**src/rtl/keypad_scanner.sv**
```systemverilog
// 4x4 keypad scanner. Drives one active-low column at a time and samples the
// synchronized rows into a 16-bit scan image. After each full scan the image
// is classified as no key, one key or several keys. A result that repeats for
// STABLE_SCANS scans is accepted, and a newly accepted key gives one key_valid pulse.
module keypad_scanner #(
    parameter int CLK_FREQ     = 125_000_000,
    parameter int COL_DWELL_US = 250,
    parameter int STABLE_SCANS = 4
) (
    input  logic       clk,
    input  logic       rst,
    output logic [3:0] col_n,
    input  logic [3:0] row_n,
    output logic [3:0] key_code,
    output logic       key_valid,
    output logic       key_held,
    output logic       multi_key
);

    localparam int DWELL_CYC = (CLK_FREQ / 1_000_000) * COL_DWELL_US;
    localparam int DW        = (DWELL_CYC > 1) ? $clog2(DWELL_CYC) : 1;
    localparam int MW        = $clog2(STABLE_SCANS + 1);
    localparam logic [DW-1:0] DWELL_LAST = DW'(DWELL_CYC - 1);
    localparam logic [MW-1:0] MATCH_MAX  = MW'(STABLE_SCANS);

    typedef enum logic       {S_DRIVE, S_EVAL} state_t;
    typedef enum logic [1:0] {C_NONE, C_SINGLE, C_MULTI} cls_t;

    state_t        state_q, state_d;
    logic [1:0]    col_q, col_d;
    logic [3:0]    col_n_q, col_n_d;
    logic [DW-1:0] dwell_q, dwell_d;
    logic [3:0]    row_s1_q, row_s1_d, row_s2_q, row_s2_d;
    logic [15:0]   acc_q, acc_d;
    logic          prev_vld_q, prev_vld_d;
    cls_t          prev_cls_q, prev_cls_d;
    logic [3:0]    prev_code_q, prev_code_d;
    logic [MW-1:0] match_q, match_d;
    logic [3:0]    key_code_q, key_code_d;
    logic          key_valid_q, key_valid_d;
    logic          key_held_q, key_held_d;
    logic          multi_key_q, multi_key_d;

    cls_t       cls;
    logic [3:0] code;
    logic [4:0] zcnt;
    logic [3:0] zidx;
    logic       same;

    // Scan image index is {col,row}; the table is laid out by {row,col}.
    function automatic logic [3:0] key_lut(input logic [3:0] idx);
        logic [3:0] rc;
        rc = {idx[1:0], idx[3:2]};
        case (rc)
            4'b00_00: key_lut = 4'h1;
            4'b00_01: key_lut = 4'h2;
            4'b00_10: key_lut = 4'h3;
            4'b00_11: key_lut = 4'hA;
            4'b01_00: key_lut = 4'h4;
            4'b01_01: key_lut = 4'h5;
            4'b01_10: key_lut = 4'h6;
            4'b01_11: key_lut = 4'hB;
            4'b10_00: key_lut = 4'h7;
            4'b10_01: key_lut = 4'h8;
            4'b10_10: key_lut = 4'h9;
            4'b10_11: key_lut = 4'hC;
            4'b11_00: key_lut = 4'h0;
            4'b11_01: key_lut = 4'hF;
            4'b11_10: key_lut = 4'hE;
            4'b11_11: key_lut = 4'hD;
            default:  key_lut = 4'h0;
        endcase
    endfunction

    // Classify the completed scan image by counting pressed (low) bits.
    always_comb begin
        zcnt = '0;
        zidx = '0;
        for (int i = 0; i < 16; i++) begin
            if (!acc_q[i]) begin
                zcnt = zcnt + 5'd1;
                zidx = 4'(i);
            end
        end
        if (zcnt == 5'd0)      cls = C_NONE;
        else if (zcnt == 5'd1) cls = C_SINGLE;
        else                   cls = C_MULTI;
        code = key_lut(zidx);
        same = prev_vld_q && (cls == prev_cls_q) &&
               ((cls != C_SINGLE) || (code == prev_code_q));
    end

    // Next-state: column scan, sampling, debounce and output decisions.
    always_comb begin
        state_d     = state_q;
        col_d       = col_q;
        col_n_d     = col_n_q;
        dwell_d     = dwell_q;
        row_s1_d    = row_n;
        row_s2_d    = row_s1_q;
        acc_d       = acc_q;
        prev_vld_d  = prev_vld_q;
        prev_cls_d  = prev_cls_q;
        prev_code_d = prev_code_q;
        match_d     = match_q;
        key_code_d  = key_code_q;
        key_valid_d = 1'b0;
        key_held_d  = key_held_q;
        multi_key_d = multi_key_q;
        case (state_q)
            S_DRIVE: begin
                if (dwell_q == DWELL_LAST) begin
                    dwell_d = '0;
                    acc_d[{col_q, 2'b00} +: 4] = row_s2_q;
                    if (col_q == 2'd3) begin
                        state_d = S_EVAL;
                    end else begin
                        col_d   = col_q + 2'd1;
                        col_n_d = ~(4'b0001 << (col_q + 2'd1));
                    end
                end else begin
                    dwell_d = dwell_q + DW'(1);
                end
            end
            S_EVAL: begin
                state_d     = S_DRIVE;
                col_d       = 2'd0;
                col_n_d     = 4'b1110;
                dwell_d     = '0;
                prev_vld_d  = 1'b1;
                prev_cls_d  = cls;
                prev_code_d = code;
                if (same) match_d = (match_q == MATCH_MAX) ? MATCH_MAX : match_q + MW'(1);
                else      match_d = MW'(1);
                // Act only on the scan where the result first becomes stable.
                if (match_d == MATCH_MAX && match_q != MATCH_MAX) begin
                    case (cls)
                        C_SINGLE: begin
                            if (!(key_held_q && key_code_q == code)) begin
                                key_code_d  = code;
                                key_held_d  = 1'b1;
                                multi_key_d = 1'b0;
                                key_valid_d = 1'b1;
                            end
                        end
                        C_MULTI: begin
                            multi_key_d = 1'b1;
                            key_held_d  = 1'b0;
                        end
                        default: begin
                            multi_key_d = 1'b0;
                            key_held_d  = 1'b0;
                        end
                    endcase
                end
            end
            default: state_d = S_DRIVE;
        endcase
    end

    // State registers with synchronous active-low reset.
    always_ff @(posedge clk) begin
        if (!rst) begin
            state_q     <= S_DRIVE;
            col_q       <= 2'd0;
            col_n_q     <= 4'b1110;
            dwell_q     <= '0;
            row_s1_q    <= 4'hF;
            row_s2_q    <= 4'hF;
            acc_q       <= 16'hFFFF;
            prev_vld_q  <= 1'b0;
            prev_cls_q  <= C_NONE;
            prev_code_q <= 4'h0;
            match_q     <= '0;
            key_code_q  <= 4'h0;
            key_valid_q <= 1'b0;
            key_held_q  <= 1'b0;
            multi_key_q <= 1'b0;
        end else begin
            state_q     <= state_d;
            col_q       <= col_d;
            col_n_q     <= col_n_d;
            dwell_q     <= dwell_d;
            row_s1_q    <= row_s1_d;
            row_s2_q    <= row_s2_d;
            acc_q       <= acc_d;
            prev_vld_q  <= prev_vld_d;
            prev_cls_q  <= prev_cls_d;
            prev_code_q <= prev_code_d;
            match_q     <= match_d;
            key_code_q  <= key_code_d;
            key_valid_q <= key_valid_d;
            key_held_q  <= key_held_d;
            multi_key_q <= multi_key_d;
        end
    end

    assign col_n     = col_n_q;
    assign key_code  = key_code_q;
    assign key_valid = key_valid_q;
    assign key_held  = key_held_q;
    assign multi_key = multi_key_q;

endmodule

```
**config.mk**
```make
export PLATFORM = asap7
export DESIGN_NAME = keypad_scanner
export DESIGN_NICKNAME = d
export VERILOG_FILES = /design/src/rtl/keypad_scanner.sv
export SDC_FILE = /design/constraint.sdc
export NUM_CORES = 1
export LEC_CHECK = 0
export BUFFER_PORTS_ARGS = -buffer_cell BUFx3_ASAP7_75t_R
export CAP_MARGIN = 5
export CORE_MARGIN = 1
export CORE_UTILIZATION = 50
export CORNER = BC
export CTS_BUF_LIST = BUFx4_ASAP7_75t_R BUFx8_ASAP7_75t_R
export DETAILED_ROUTE_END_ITERATION = 16
export GPL_TIMING_DRIVEN = 0
export PLACE_DENSITY_LB_ADDON = 0.15
export SLEW_MARGIN = 20
export SYNTH_ARGS = -nofsm -noshare
export SYNTH_HDL_FRONTEND = slang
export SYNTH_SLANG_ARGS = --single-unit
```
**constraint.sdc**
```tcl
# times in ps, capacitances in fF
create_clock -name clk -period 1600 [get_ports clk]
set_input_delay 240 -clock clk [delete_from_list [all_inputs] [get_ports clk]]
set_output_delay 240 -clock clk [all_outputs]
set_load 1 [all_outputs]
```
# Yosys cells after proc, flatten, opt, wreduce, memory -nomap -nowiden
# Memory sizes are Yosys's and may differ from the RTL's.
# Cells that the tools add are included.
dict set report word_totals {
  rom_bits 64
  in_bits 6
  word_cells 120
  out_inout_bits 11
  memories 1
  reg_bits 63
}
dict set report classes {
  n_shift 3
  addsub 19
  bitwise_logic 3
  muxes 53
  reduce_logical 11
  eq_ne 15
}
# memory words word_bits rd rd_ports_with_merged_regs write_ports line_no
set memory_table {}
lappend memory_table {{(no name shown)} 16 4 1 0 0 54} ;# case (rc)
# operator n
set ops {}
lappend ops {{$add A5 B1 Y5 const B} 15}
lappend ops {{$mux W5} 15}
lappend ops {{$mux W4} 16}
lappend ops {{$pmux W15 S2} 1}
lappend ops {{$bwmux W16} 1}
lappend ops {{$shift A4 B6 Y16 const A} 1}
lappend ops {{$shiftx A4 B6 Y16} 1}
lappend ops {{$add A15 B1 Y15 const B} 1}
lappend ops {{$eq A15 B15 Y1 const B} 1}
lappend ops {{$mux W15} 1}
lappend ops {{$mux W3} 3}
lappend ops {{$eq A4 B4 Y1} 2}
lappend ops {{$mux W1} 8}
lappend ops {{$mux W2} 4}
lappend ops {{$pmux W4 S2} 1}
lappend ops {{$reduce_and A4 Y1} 2}
lappend ops {{$eq A3 B3 Y1 const B} 2}
lappend ops {{$ne A2 B2 Y1 const B} 3}
lappend ops {{$neg A4 Y6} 1}
lappend ops {{$eq A5 B1 Y1 const B} 1}
lappend ops {{$logic_not A5 Y1} 1}
lappend ops {{$eq A2 B2 Y1 const B} 2}
lappend ops {{$logic_and A1 B1 Y1} 4}
lappend ops {{$not A4 Y4} 1}
lappend ops {{13 further kinds} 16}

# Depth between registers and ports, before layout
# Gate-level depths: netlist of the first run.
dict set report logic_depth {
  depth_word 42
  ltp_mapped 18
  depth_no_buf 17
}

# Worst setup path after synthesis of the first run
# OpenSTA, ideal clock, no wires.
dict set report synth_path {
  path_kind {register to register}
  start {register acc_q[2]}
  end {register key_code_q[0] (netlist: key_code[0])}
  n_path_buf 0
  t_arrival_ps 519.2
  setup_slack_ps 1070.7
  stages_incl_launch_ff 18
  required_time_ps 1589.9
  path_cell_list {DFFHQNx1 > XNOR2x2 > XNOR2x2 > FAx1 > INVx1 > NAND2x1 > FAx1 > INVx1 > XNOR2x2 > XOR2x2 > AO21x1 > AND3x1 > XNOR2x2 > XOR2x2 > AND5x1 > OR5x1 > OR3x1 > OA211x2}
}
dict set report synth_between {
  elab_chain_len 38
  word_cells_on_any_way 61
}
# element line_no
set synth_lines {}
lappend synth_lines {{from (decl)} 34} ;# logic [15:0] acc_q, acc_d;
lappend synth_lines {{from (signal assigned)} 170} ;# acc_q <= 16'hFFFF;
lappend synth_lines {{from (signal assigned)} 186} ;# acc_q <= acc_d;
lappend synth_lines {{$mux W5} 80} ;# if (!acc_q[i]) begin
lappend synth_lines {{$add A5 B1 Y5} 81} ;# zcnt = zcnt + 5'd1;
lappend synth_lines {{$mux W5} 80}
lappend synth_lines {{$add A5 B1 Y5} 81}
lappend synth_lines {{$mux W5} 80}
lappend synth_lines {{$add A5 B1 Y5} 81}
lappend synth_lines {{$mux W5} 80}
lappend synth_lines {{$add A5 B1 Y5} 81}
lappend synth_lines {{(+22 left out)} --}
lappend synth_lines {{$eq A2 B2 Y1 or $ne A2 B1 Y1 (tied branches)} {89, 90}}
lappend synth_lines {{$logic_and A1 B1 Y1 or $logic_or A1 B1 Y1 (tied branches)} {89, 90}}
lappend synth_lines {{$logic_and A1 B1 Y1} 89} ;# same = prev_vld_q && (cls == prev_cls_q) &&
lappend synth_lines {{$mux W3} 133} ;# if (same) match_d = (match_q == MATCH_MAX) ? MATCH_MAX : match_q + MW'(1);
lappend synth_lines {{$mux W3} 110} ;# case (state_q)
lappend synth_lines {{$eq A3 B3 Y1} 136} ;# if (match_d == MATCH_MAX && match_q != MATCH_MAX) begin
lappend synth_lines {{$logic_and A1 B1 Y1} 136}
lappend synth_lines {{$reduce_and A4 Y1 (no source line)} --}
lappend synth_lines {{to (signal assigned)} 191} ;# key_code_q <= key_code_d;
lappend synth_lines {{to (decl)} 39} ;# logic [3:0] key_code_q, key_code_d;
# Several ways; a longest one is shown, not always the timed one. The select of a mux whose other input is x is not followed.
# A chain may end at the register's enable or synchronous reset.

# Worst setup path in the final report of the first run
dict set report layout_path {
  start {register acc_q[2]}
  end {register key_code_q[1] (netlist: key_code[1])}
}
# Same word-level chain as after synthesis.

==> results of run 1 <==
## metal layers
layer | routed length [um] | global-route usage | up-vias
M7 | 0 | 0 | -
M6 | 0 | 0 | 0
M5 | 20 | 0.0227 | 0
M4 | 61 | 0.0203 | 23
M3 | 483 | 0.155 | 147
M2 | 424 | 0.180 | 2178
M1 | - | - | 1620
## final cells by class
cell class | count | area (um2)
Clock inverter | 3 | 0.190
Clock buffer | 13 | 1.55
Buffer | 21 | 1.76
Tap cell | 78 | 2.27
Inverter | 45 | 1.97
Multi-Input combinational cell | 335 | 35.4
Sequential cell | 63 | 18.4
Timing Repair Buffer | 16 | 1.40
Fill cell | 630 | 49.7
## cell families (layout without fill, tap and decap cells)
| family | count (synthesis) | in the layout | share of synthesized area |
|---|---|---|---|
| AND/OR/NAND/NOR | 200 | 200 | 0.318 |
| AO/OA/AOI/OAI | 96 | 96 | 0.189 |
| buffers and inverters | 66 | 98 | 0.0649 |
| flip-flops | 63 | 63 | 0.319 |
| XOR/XNOR | 32 | 32 | 0.0908 |
| adder cells (fa/ha/maj) | 7 | 7 | 0.0185 |
## state kept, by name (all words and copies together), names as in the netlist, 3 cells and up
signal	cells
key_code	4
col_n	4
acc_q	16
match_q	3
prev_code_q	4
row_s1_q	4
dwell_q	15
row_s2_q	4
## through the flow
step / worst slack [ps] / power (uW) / cell area [um2] / util
2_1_floorplan: 1071 / 64.5 / 57.5 / -
3_3_place_gp: 1041 / 65.2 / 61.2 / 0.543
3_5_place_dp: 1038 / 65.2 / 61.2 / 0.543
4_1_cts: 1042 / 109 / 62.9 / 0.559
5_1_grt: 1020 / 111 / 62.9 / 0.559
6_report: 1041 / 108 / 62.9 / 0.559
## power breakdown
group / switching [uW] / internal [uW]
clock: 21.4 / 23.9
combinational: 1.41 / 1.23
sequential: 0.689 / 59.7
total: 23.5 / 84.8
## path summary, 6_finish.rpt
kind / cells past startpoint / startpoint / slack (ps) / end
max reg2reg: 17 / acc_q[2] / 1041 / key_code[1]
max: 17 / acc_q[2] / 1041 / key_code[1]
min reg2reg: 1 / row_s1_q[2] / 31 / row_s2_q[2]
min: 1 / row_s1_q[2] / 31 / row_s2_q[2]
## cells in the final DEF, fill, tap and decap left out, types with 2 or more instances in the layout
| cell | instances |
|---|---|
| BUFx4 | 10 |
| OA21x2 | 9 |
| AND4x1 | 5 |
| OAI21x1 | 6 |
| XOR2x2 | 6 |
| MAJx2 | 5 |
| BUFx8 | 3 |
| AO31x2 | 2 |
| AO21x1 | 40 |
| INVx1 | 45 |
| OA211x2 | 14 |
| OR5x1 | 2 |
| NOR2x1 | 19 |
| AND3x1 | 23 |
| FAx1 | 2 |
| BUFx3 | 19 |
| BUFx2 | 15 |
| INVx2 | 2 |
| AO221x1 | 3 |
| XNOR2x2 | 20 |
| OR2x2 | 23 |
| OR4x1 | 7 |
| AOI211x1 | 5 |
| NAND2x1 | 66 |
| AND2x2 | 15 |
| XNOR2x1 | 6 |
| OR3x1 | 27 |
| NOR3x1 | 3 |
| BUFx6f | 2 |
| AND5x1 | 8 |
| DFFHQNx1 | 63 |
| AO32x1 | 2 |
| AOI21x1 | 9 |
==> qor.yml, run 1 <==
status:
  outcome: "finished, final reports clean"
clock_tree:
  htree_levels: 3
  cts_buffers: 9
  cts_root_buf: "BUFx4"
  hold_buffers: 0
  clkSlewWorstSetupHoldPaths_ps: 14
  cts_post_setup_buffers_inserted: 0
  cts_resized: 0
  cts.path.max_buffers: 2
  clock_sinks: 63
  clk_latency_ps: 46
  cts_tree: "done"
setup_path:
  worstPathRequired_ps: 1638
  start_kind: "flop"
  slowest_stage: "FAx1"
  crit_path_end_kind: "flop"
  crit_family: "XOR/XNOR gates"
  worst-path-max-fanout: 8
  path_buf_inv: 2
  path_class: "reg -> reg"
  cp_data_arrival_time_ps: 597
  cpPeakStageDelay_ps: 78
  path_cells: "XNOR2x2 > XNOR2x2 > FAx1 > INVx1 > NAND2x1 > FAx1 > INVx1 > XNOR2x2 > XOR2x2 > AO21x1 > AND3x1 > XNOR2x2 > XNOR2x1 > OR3x2 > OR5x1 > NOR2x1 > OA211x2"
  cpMostUsedCell: "XNOR2x2"
cells_and_area:
  fin_nets: 499
  n_antenna_cell: 0
  fin_cells: 574
  syn2layout_area_growth_pct: 9.41
  drive_above_1_share: 0.304
synth:
  synth_top_cells_by_count: "NAND2x1, DFFHQNx1, INVx1"
  synthFlopType: "DFFHQNx1"
  yosysTopAreaCell: "DFFHQNx1"
  ys_seq_area_frac: 0.319
  yosysMostFrequentCell: "NAND2x1"
  synth_area_um2: 57.5
  synth_fp_nets: 472
  synth_top_area_frac: 0.319
  ys_warn_count: 1
  ys_types: 39
  ys_ff_latch: 63
  syn_avg_cell_area_um2: 0.124
  syn_inst: 464
  synthArstFlopShare: 0
  netlist_top_cells_area: "DFFHQNx1, NAND2x1, AO21x1, XNOR2x2, OR3x1"
placement:
  dp_hpwl_um: 774
  dp.cells: 558
  gp_congestion: 0.546
  port-buffer-count: 16
sta:
  maxClockFrequency_ghz: 1.79
  setup_viol: 0
  period_minus_slack_ps: 559
  fin_setup_tns_ps: 0
  min_period_over_period: 0.349
  skew_ps: 3.05
  hold_viol: 0
  rsz0062_at_grt: "false"
  report.final.slew_viol_count: 0
  tightest_slew_ps: 105
  maxSlewHeadroom: 0.671
  holdWs_ps: 30.8
floorplan:
  dieHeight_um: 12.7
  core-area_um2: 113
  pin_count: 17
  die_w_um: 12.7
  rows: 39
  dieArea_um2: 162
  initial_core_util: 0.511
global_routing:
  grt.overflow.total: 0
  grt_max_degree: 11
  grtUsageTotal: 0.0776
  grt_first_pass_wirelength_um: 1660
  grt_pass1_vias: 3717
pwr:
  leakagePower_uw: 0.0452
  powerDensity_nw_per_um2: 1720
  peakVddDrop_v: 0.000747
routing:
  dr.pass1.iters: 4
  ant_nets: 0
  detail_route.iter0.violations: 71
  vias: 3968
  vias_per_cell: 6.91
  wl_per_cell_um: 1.72
  wl_um: 989
  drc: 0
hold_path:
  hp-class: "reg -> reg"
run:
  drv_cap: 0
(Power assumes the default switching activity.)
==> run 2, diff against run 1 <==
--- a/config.mk
+++ b/config.mk
@@ -5,6 +5,7 @@
 export SDC_FILE = /design/constraint.sdc
 export NUM_CORES = 1
 export LEC_CHECK = 0
+export ABC_AREA = 1
 export BUFFER_PORTS_ARGS = -buffer_cell BUFx3_ASAP7_75t_R
 export CAP_MARGIN = 5
 export CORE_MARGIN = 1
==> constraint.sdc (replaced) <==
# times in ps, capacitances in fF
create_clock -name clk -period 460 [get_ports clk]
set_input_delay 69 -clock clk [delete_from_list [all_inputs] [get_ports clk]]
set_output_delay 69 -clock clk [all_outputs]
set_load 1 [all_outputs]
==> qor.yml, run 2 <==
clock_tree:
  cts_tree: "done"
  hold_buffers: 0  # unchanged
  cts_root_buf: "BUFx4"
  cts.path.max_buffers: 2  # unchanged
  cts_buffers: 9  # unchanged
  htree_levels: 3  # unchanged
  clk_latency_ps: 45  # about the same
  clkSlewWorstSetupHoldPaths_ps: 15  # about the same
  clock_sinks: 63  # unchanged
synth:
  synth_comb_area_leader: "compound AO/OA/AOI/OAI gates"
  ys_warn_count: 1  # unchanged
  synth_top_cells_by_count: "INVx1, DFFHQNx1, OAI21x1"
  yosysTopAreaCell: "DFFHQNx1"
  yosysMostFrequentCell: "INVx1"
  ys_types: 35  # -10%
  synthAdderAreaFrac: 0.00843  # -0.0101
  ys_ff_latch: 63  # unchanged
  netlist_top_cells_area: "DFFHQNx1, OAI21x1, AOI21x1, XOR2x2, AO21x1"
  synth_compound_area_frac: 0.306  # +0.117
  synth_top_area_frac: 0.287  # -0.0323
  syn_avg_cell_area_um2: 0.122  # -1.9%
  synth_xor_area_frac: 0.0629  # -0.0279
  synth-simple-area-share: 0.254  # -0.0633
  synth_fp_nets: 534  # +13%
  synth_area_um2: 64.0  # +11%
  ys_seq_area_frac: 0.287  # -0.0323
  syn_inst: 526  # +13%
  synthFlopType: "DFFHQNx1"
  synthArstFlopShare: 0  # unchanged
cells_and_area:
  final_common_cell: "INVx1"
  largest_register_ffs: 16  # unchanged
  fin_nets: 588  # +18%
  n_fill_cell: 687  # +9.0%
  top_regs: "acc_q x16, dwell_q x15"
  regMostFlops: "acc_q"
  syn2layout_area_growth_pct: 13.3
  final_cell_area_um2: 72.5  # +15%
  n_antenna_cell: 0  # unchanged
  fin_cells: 667  # +16%
  final_cell_mix: "INVx1, DFFHQNx1, OAI21x1, AOI21x1, AO21x1"
  drive_above_1_share: 0.304  # about the same
  post-route-util: 0.583  # +0.0242
setup_path:
  cpMostUsedCell: "OAI21x1"
  cpPeakStageDelay_ps: 45  # -33 ps
  worstPathRequired_ps: 494  # -1144 ps
  path_class: "reg -> reg"
  start_kind: "flop"
  crit_path_end_kind: "flop"
  slowest_stage: "FAx1"
  cp_data_arrival_time_ps: 581  # -16 ps
  worst-path-max-fanout: 5  # -3
run:
  drv_cap: 0  # unchanged
sta:
  setup_viol: 12  # +12
  skew_ps: 2.52  # -0.523 ps
  report.final.slew_viol_count: 0  # unchanged
  min_period_over_period: 1.19  # +0.840
  maxSlewHeadroom: 0.810  # +0.139
  rsz0062_at_grt: "true"
  period_minus_slack_ps: 547  # -12.1 ps
  maxClockFrequency_ghz: 1.83  # +2.2%
  hold_viol: 0  # unchanged
  setup_ws_ps: -87.0  # -1128 ps
  tightest_slew_ps: 60.7  # -44.5 ps
floorplan:
  core-area_um2: 124  # +10%
  dieArea_um2: 177  # +9.4%
  dieHeight_um: 13.3  # +4.6%
  rows: 41  # +5.1%
  initial_core_util: 0.514  # +0.00367
  die_w_um: 13.3  # +4.6%
  pin_count: 17  # unchanged
placement:
  dp.cells: 624  # +12%
  port-buffer-count: 16  # unchanged
  placed_area_um2: 67.8  # +11%
  gp_congestion: 0.529  # -3.1%
  dp_slack_ps: -153  # -1191 ps
  dp_hpwl_um: 821  # +6.0%
routing:
  dr_wl_m3_um: 512  # +6.0%
  vias: 4347  # +9.6%
  ant_nets: 0  # unchanged
  wl_um: 1030  # +4.4%
  dr.pass1.iters: 3  # -1
  wl_per_cell_um: 1.55  # -10%
  vias_per_cell: 6.52  # -5.7%
  m2Wirelength_um: 438  # +3.3%
  detail_route.iter0.violations: 84  # +18%
  drc: 0  # unchanged
  wl_m4_um: 64  # +4.9%
status:
  violations: "setup timing"
  outcome: "finished with violations"
hold_path:
  hp-class: "reg -> reg"
pwr:
  power.share.switching: 0.216  # -0.000682
  p_seq_frac: 0.554  # -0.003
  leakagePower_uw: 0.0523  # +16%
  pwr-share-comb: 0.033  # +0.008
  p_sw_uw: 81.8  # +250%
  intPower_uw: 296  # +250%
  p_clk_frac: 0.413  # -0.005
  peakVddDrop_v: 0.00208  # +180%
  power_uw: 378  # +250%
  powerDensity_nw_per_um2: 5210  # +200%
global_routing:
  grtUsageTotal: 0.0728  # -0.00480
  grt.overflow.total: 0  # unchanged
  grt_pass1_vias: 4026  # +8.3%
  grt_first_pass_wirelength_um: 1730  # +3.8%
  grt_max_degree: 11  # unchanged
==> run 2: changes by cell type after synthesis, moves of 8 or more <==
| cell | previous run | this run |
|---|---|---|
| NAND2x2 | 0 | 9 |
| INVx1 | 45 | 80 |
| AOI21x1 | 9 | 48 |
| OA21x2 | 9 | 19 |
| OR2x2 | 23 | 7 |
| OAI21x1 | 6 | 56 |
| NOR2x1 | 19 | 27 |
| XOR2x2 | 6 | 22 |
| OA211x2 | 14 | 3 |
| XNOR2x2 | 20 | 2 |
| OR3x1 | 27 | 0 |
| NAND2x1 | 66 | 34 |
| NAND3x1 | 1 | 12 |
==> run 2: timing repair <==
item	CTS	global route
gates resized for setup	5	4
setup buffers	17	11
pin swaps	38	30
setup endpoints to repair	12	12
==> run 2: stage by stage <==
| step | setup TNS, ps | hold slack, ps |
|---|---|---|
| 2_1_floorplan | -1226 | 30.4 |
| 3_3_place_gp | -1577 | 31.0 |
| 3_5_place_dp | -1663 | 30.7 |
| 4_1_cts | -913 | 29.5 |
| 5_1_grt | -1158 | 30.3 |
| 6_report | -902 | 29.2 |
==> run 2: cells by family after synthesis <==
group                      Yosys count
adders and majority gates            3
and+or+nand+nor                    153
xor gates and xnor gates            25
AOI/OAI and AO/OA                  178
DFF                                 63
buffers and inverters              104
==> run 2: power by group through the flow <==
| stage | registers (uW) | clock network [uW] | logic (uW) |
|---|---|---|---|
| finish | 209 | 156 | 12.5 |
| global route | 209 | 163 | 13.1 |
| CTS | 209 | 158 | 12.5 |
| detailed placement | 217 | 0 | 12.5 |
| global placement | 217 | 0 | 12.5 |
| floorplan | 216 | 0 | 9.89 |
==> run 2: routing by layer <==
| layer | vias to the layer above | part of all wire | GRT usage |
|---|---|---|---|
| M6 | 0 | 0 | 0 |
| M4 | 20 | 0.062 | 0.0183 |
| M5 | 0 | 0.016 | 0.0192 |
| M1 | 1850 | - | - |
| M7 | - | 0 | 0 |
| M3 | 144 | 0.50 | 0.144 |
| M2 | 2333 | 0.42 | 0.173 |
==> run 2: worst max-delay path, delay by kind of cell, from the launching register on <==
family / cells / cell delay, ps
fa+ha+maj: 1 / 45
simple gates: 11 / 156
compound gates: 8 / 105
xor+xnor: 4 / 125
buf+inv: 4 / 53
flops: 1 / 44
==> run 2: final cells by class <==
class                      instances  area (um2)  share of cell area
multi-input combinational        359        40.7               0.562
buffer                            15        1.09              0.0151
clock inverter                     3       0.190             0.00261
tap                               82        2.39              0.0330
sequential                        63        18.4               0.254
timing repair buffer              43        4.05              0.0559
clock buffer                      13        1.55              0.0213
inverter                          89        4.10              0.0565
==> run 2: worst paths after layout <==
path,from,endpoint,slack (ps),cells after the start
worst max-delay path,acc_q[1],key_code[1],-87,28
worst min-delay path,row_s1_q[2],row_s2_q[2],29,1
worst max register to register,acc_q[1],key_code[1],-87,28
worst min register to register,row_s1_q[2],row_s2_q[2],29,1
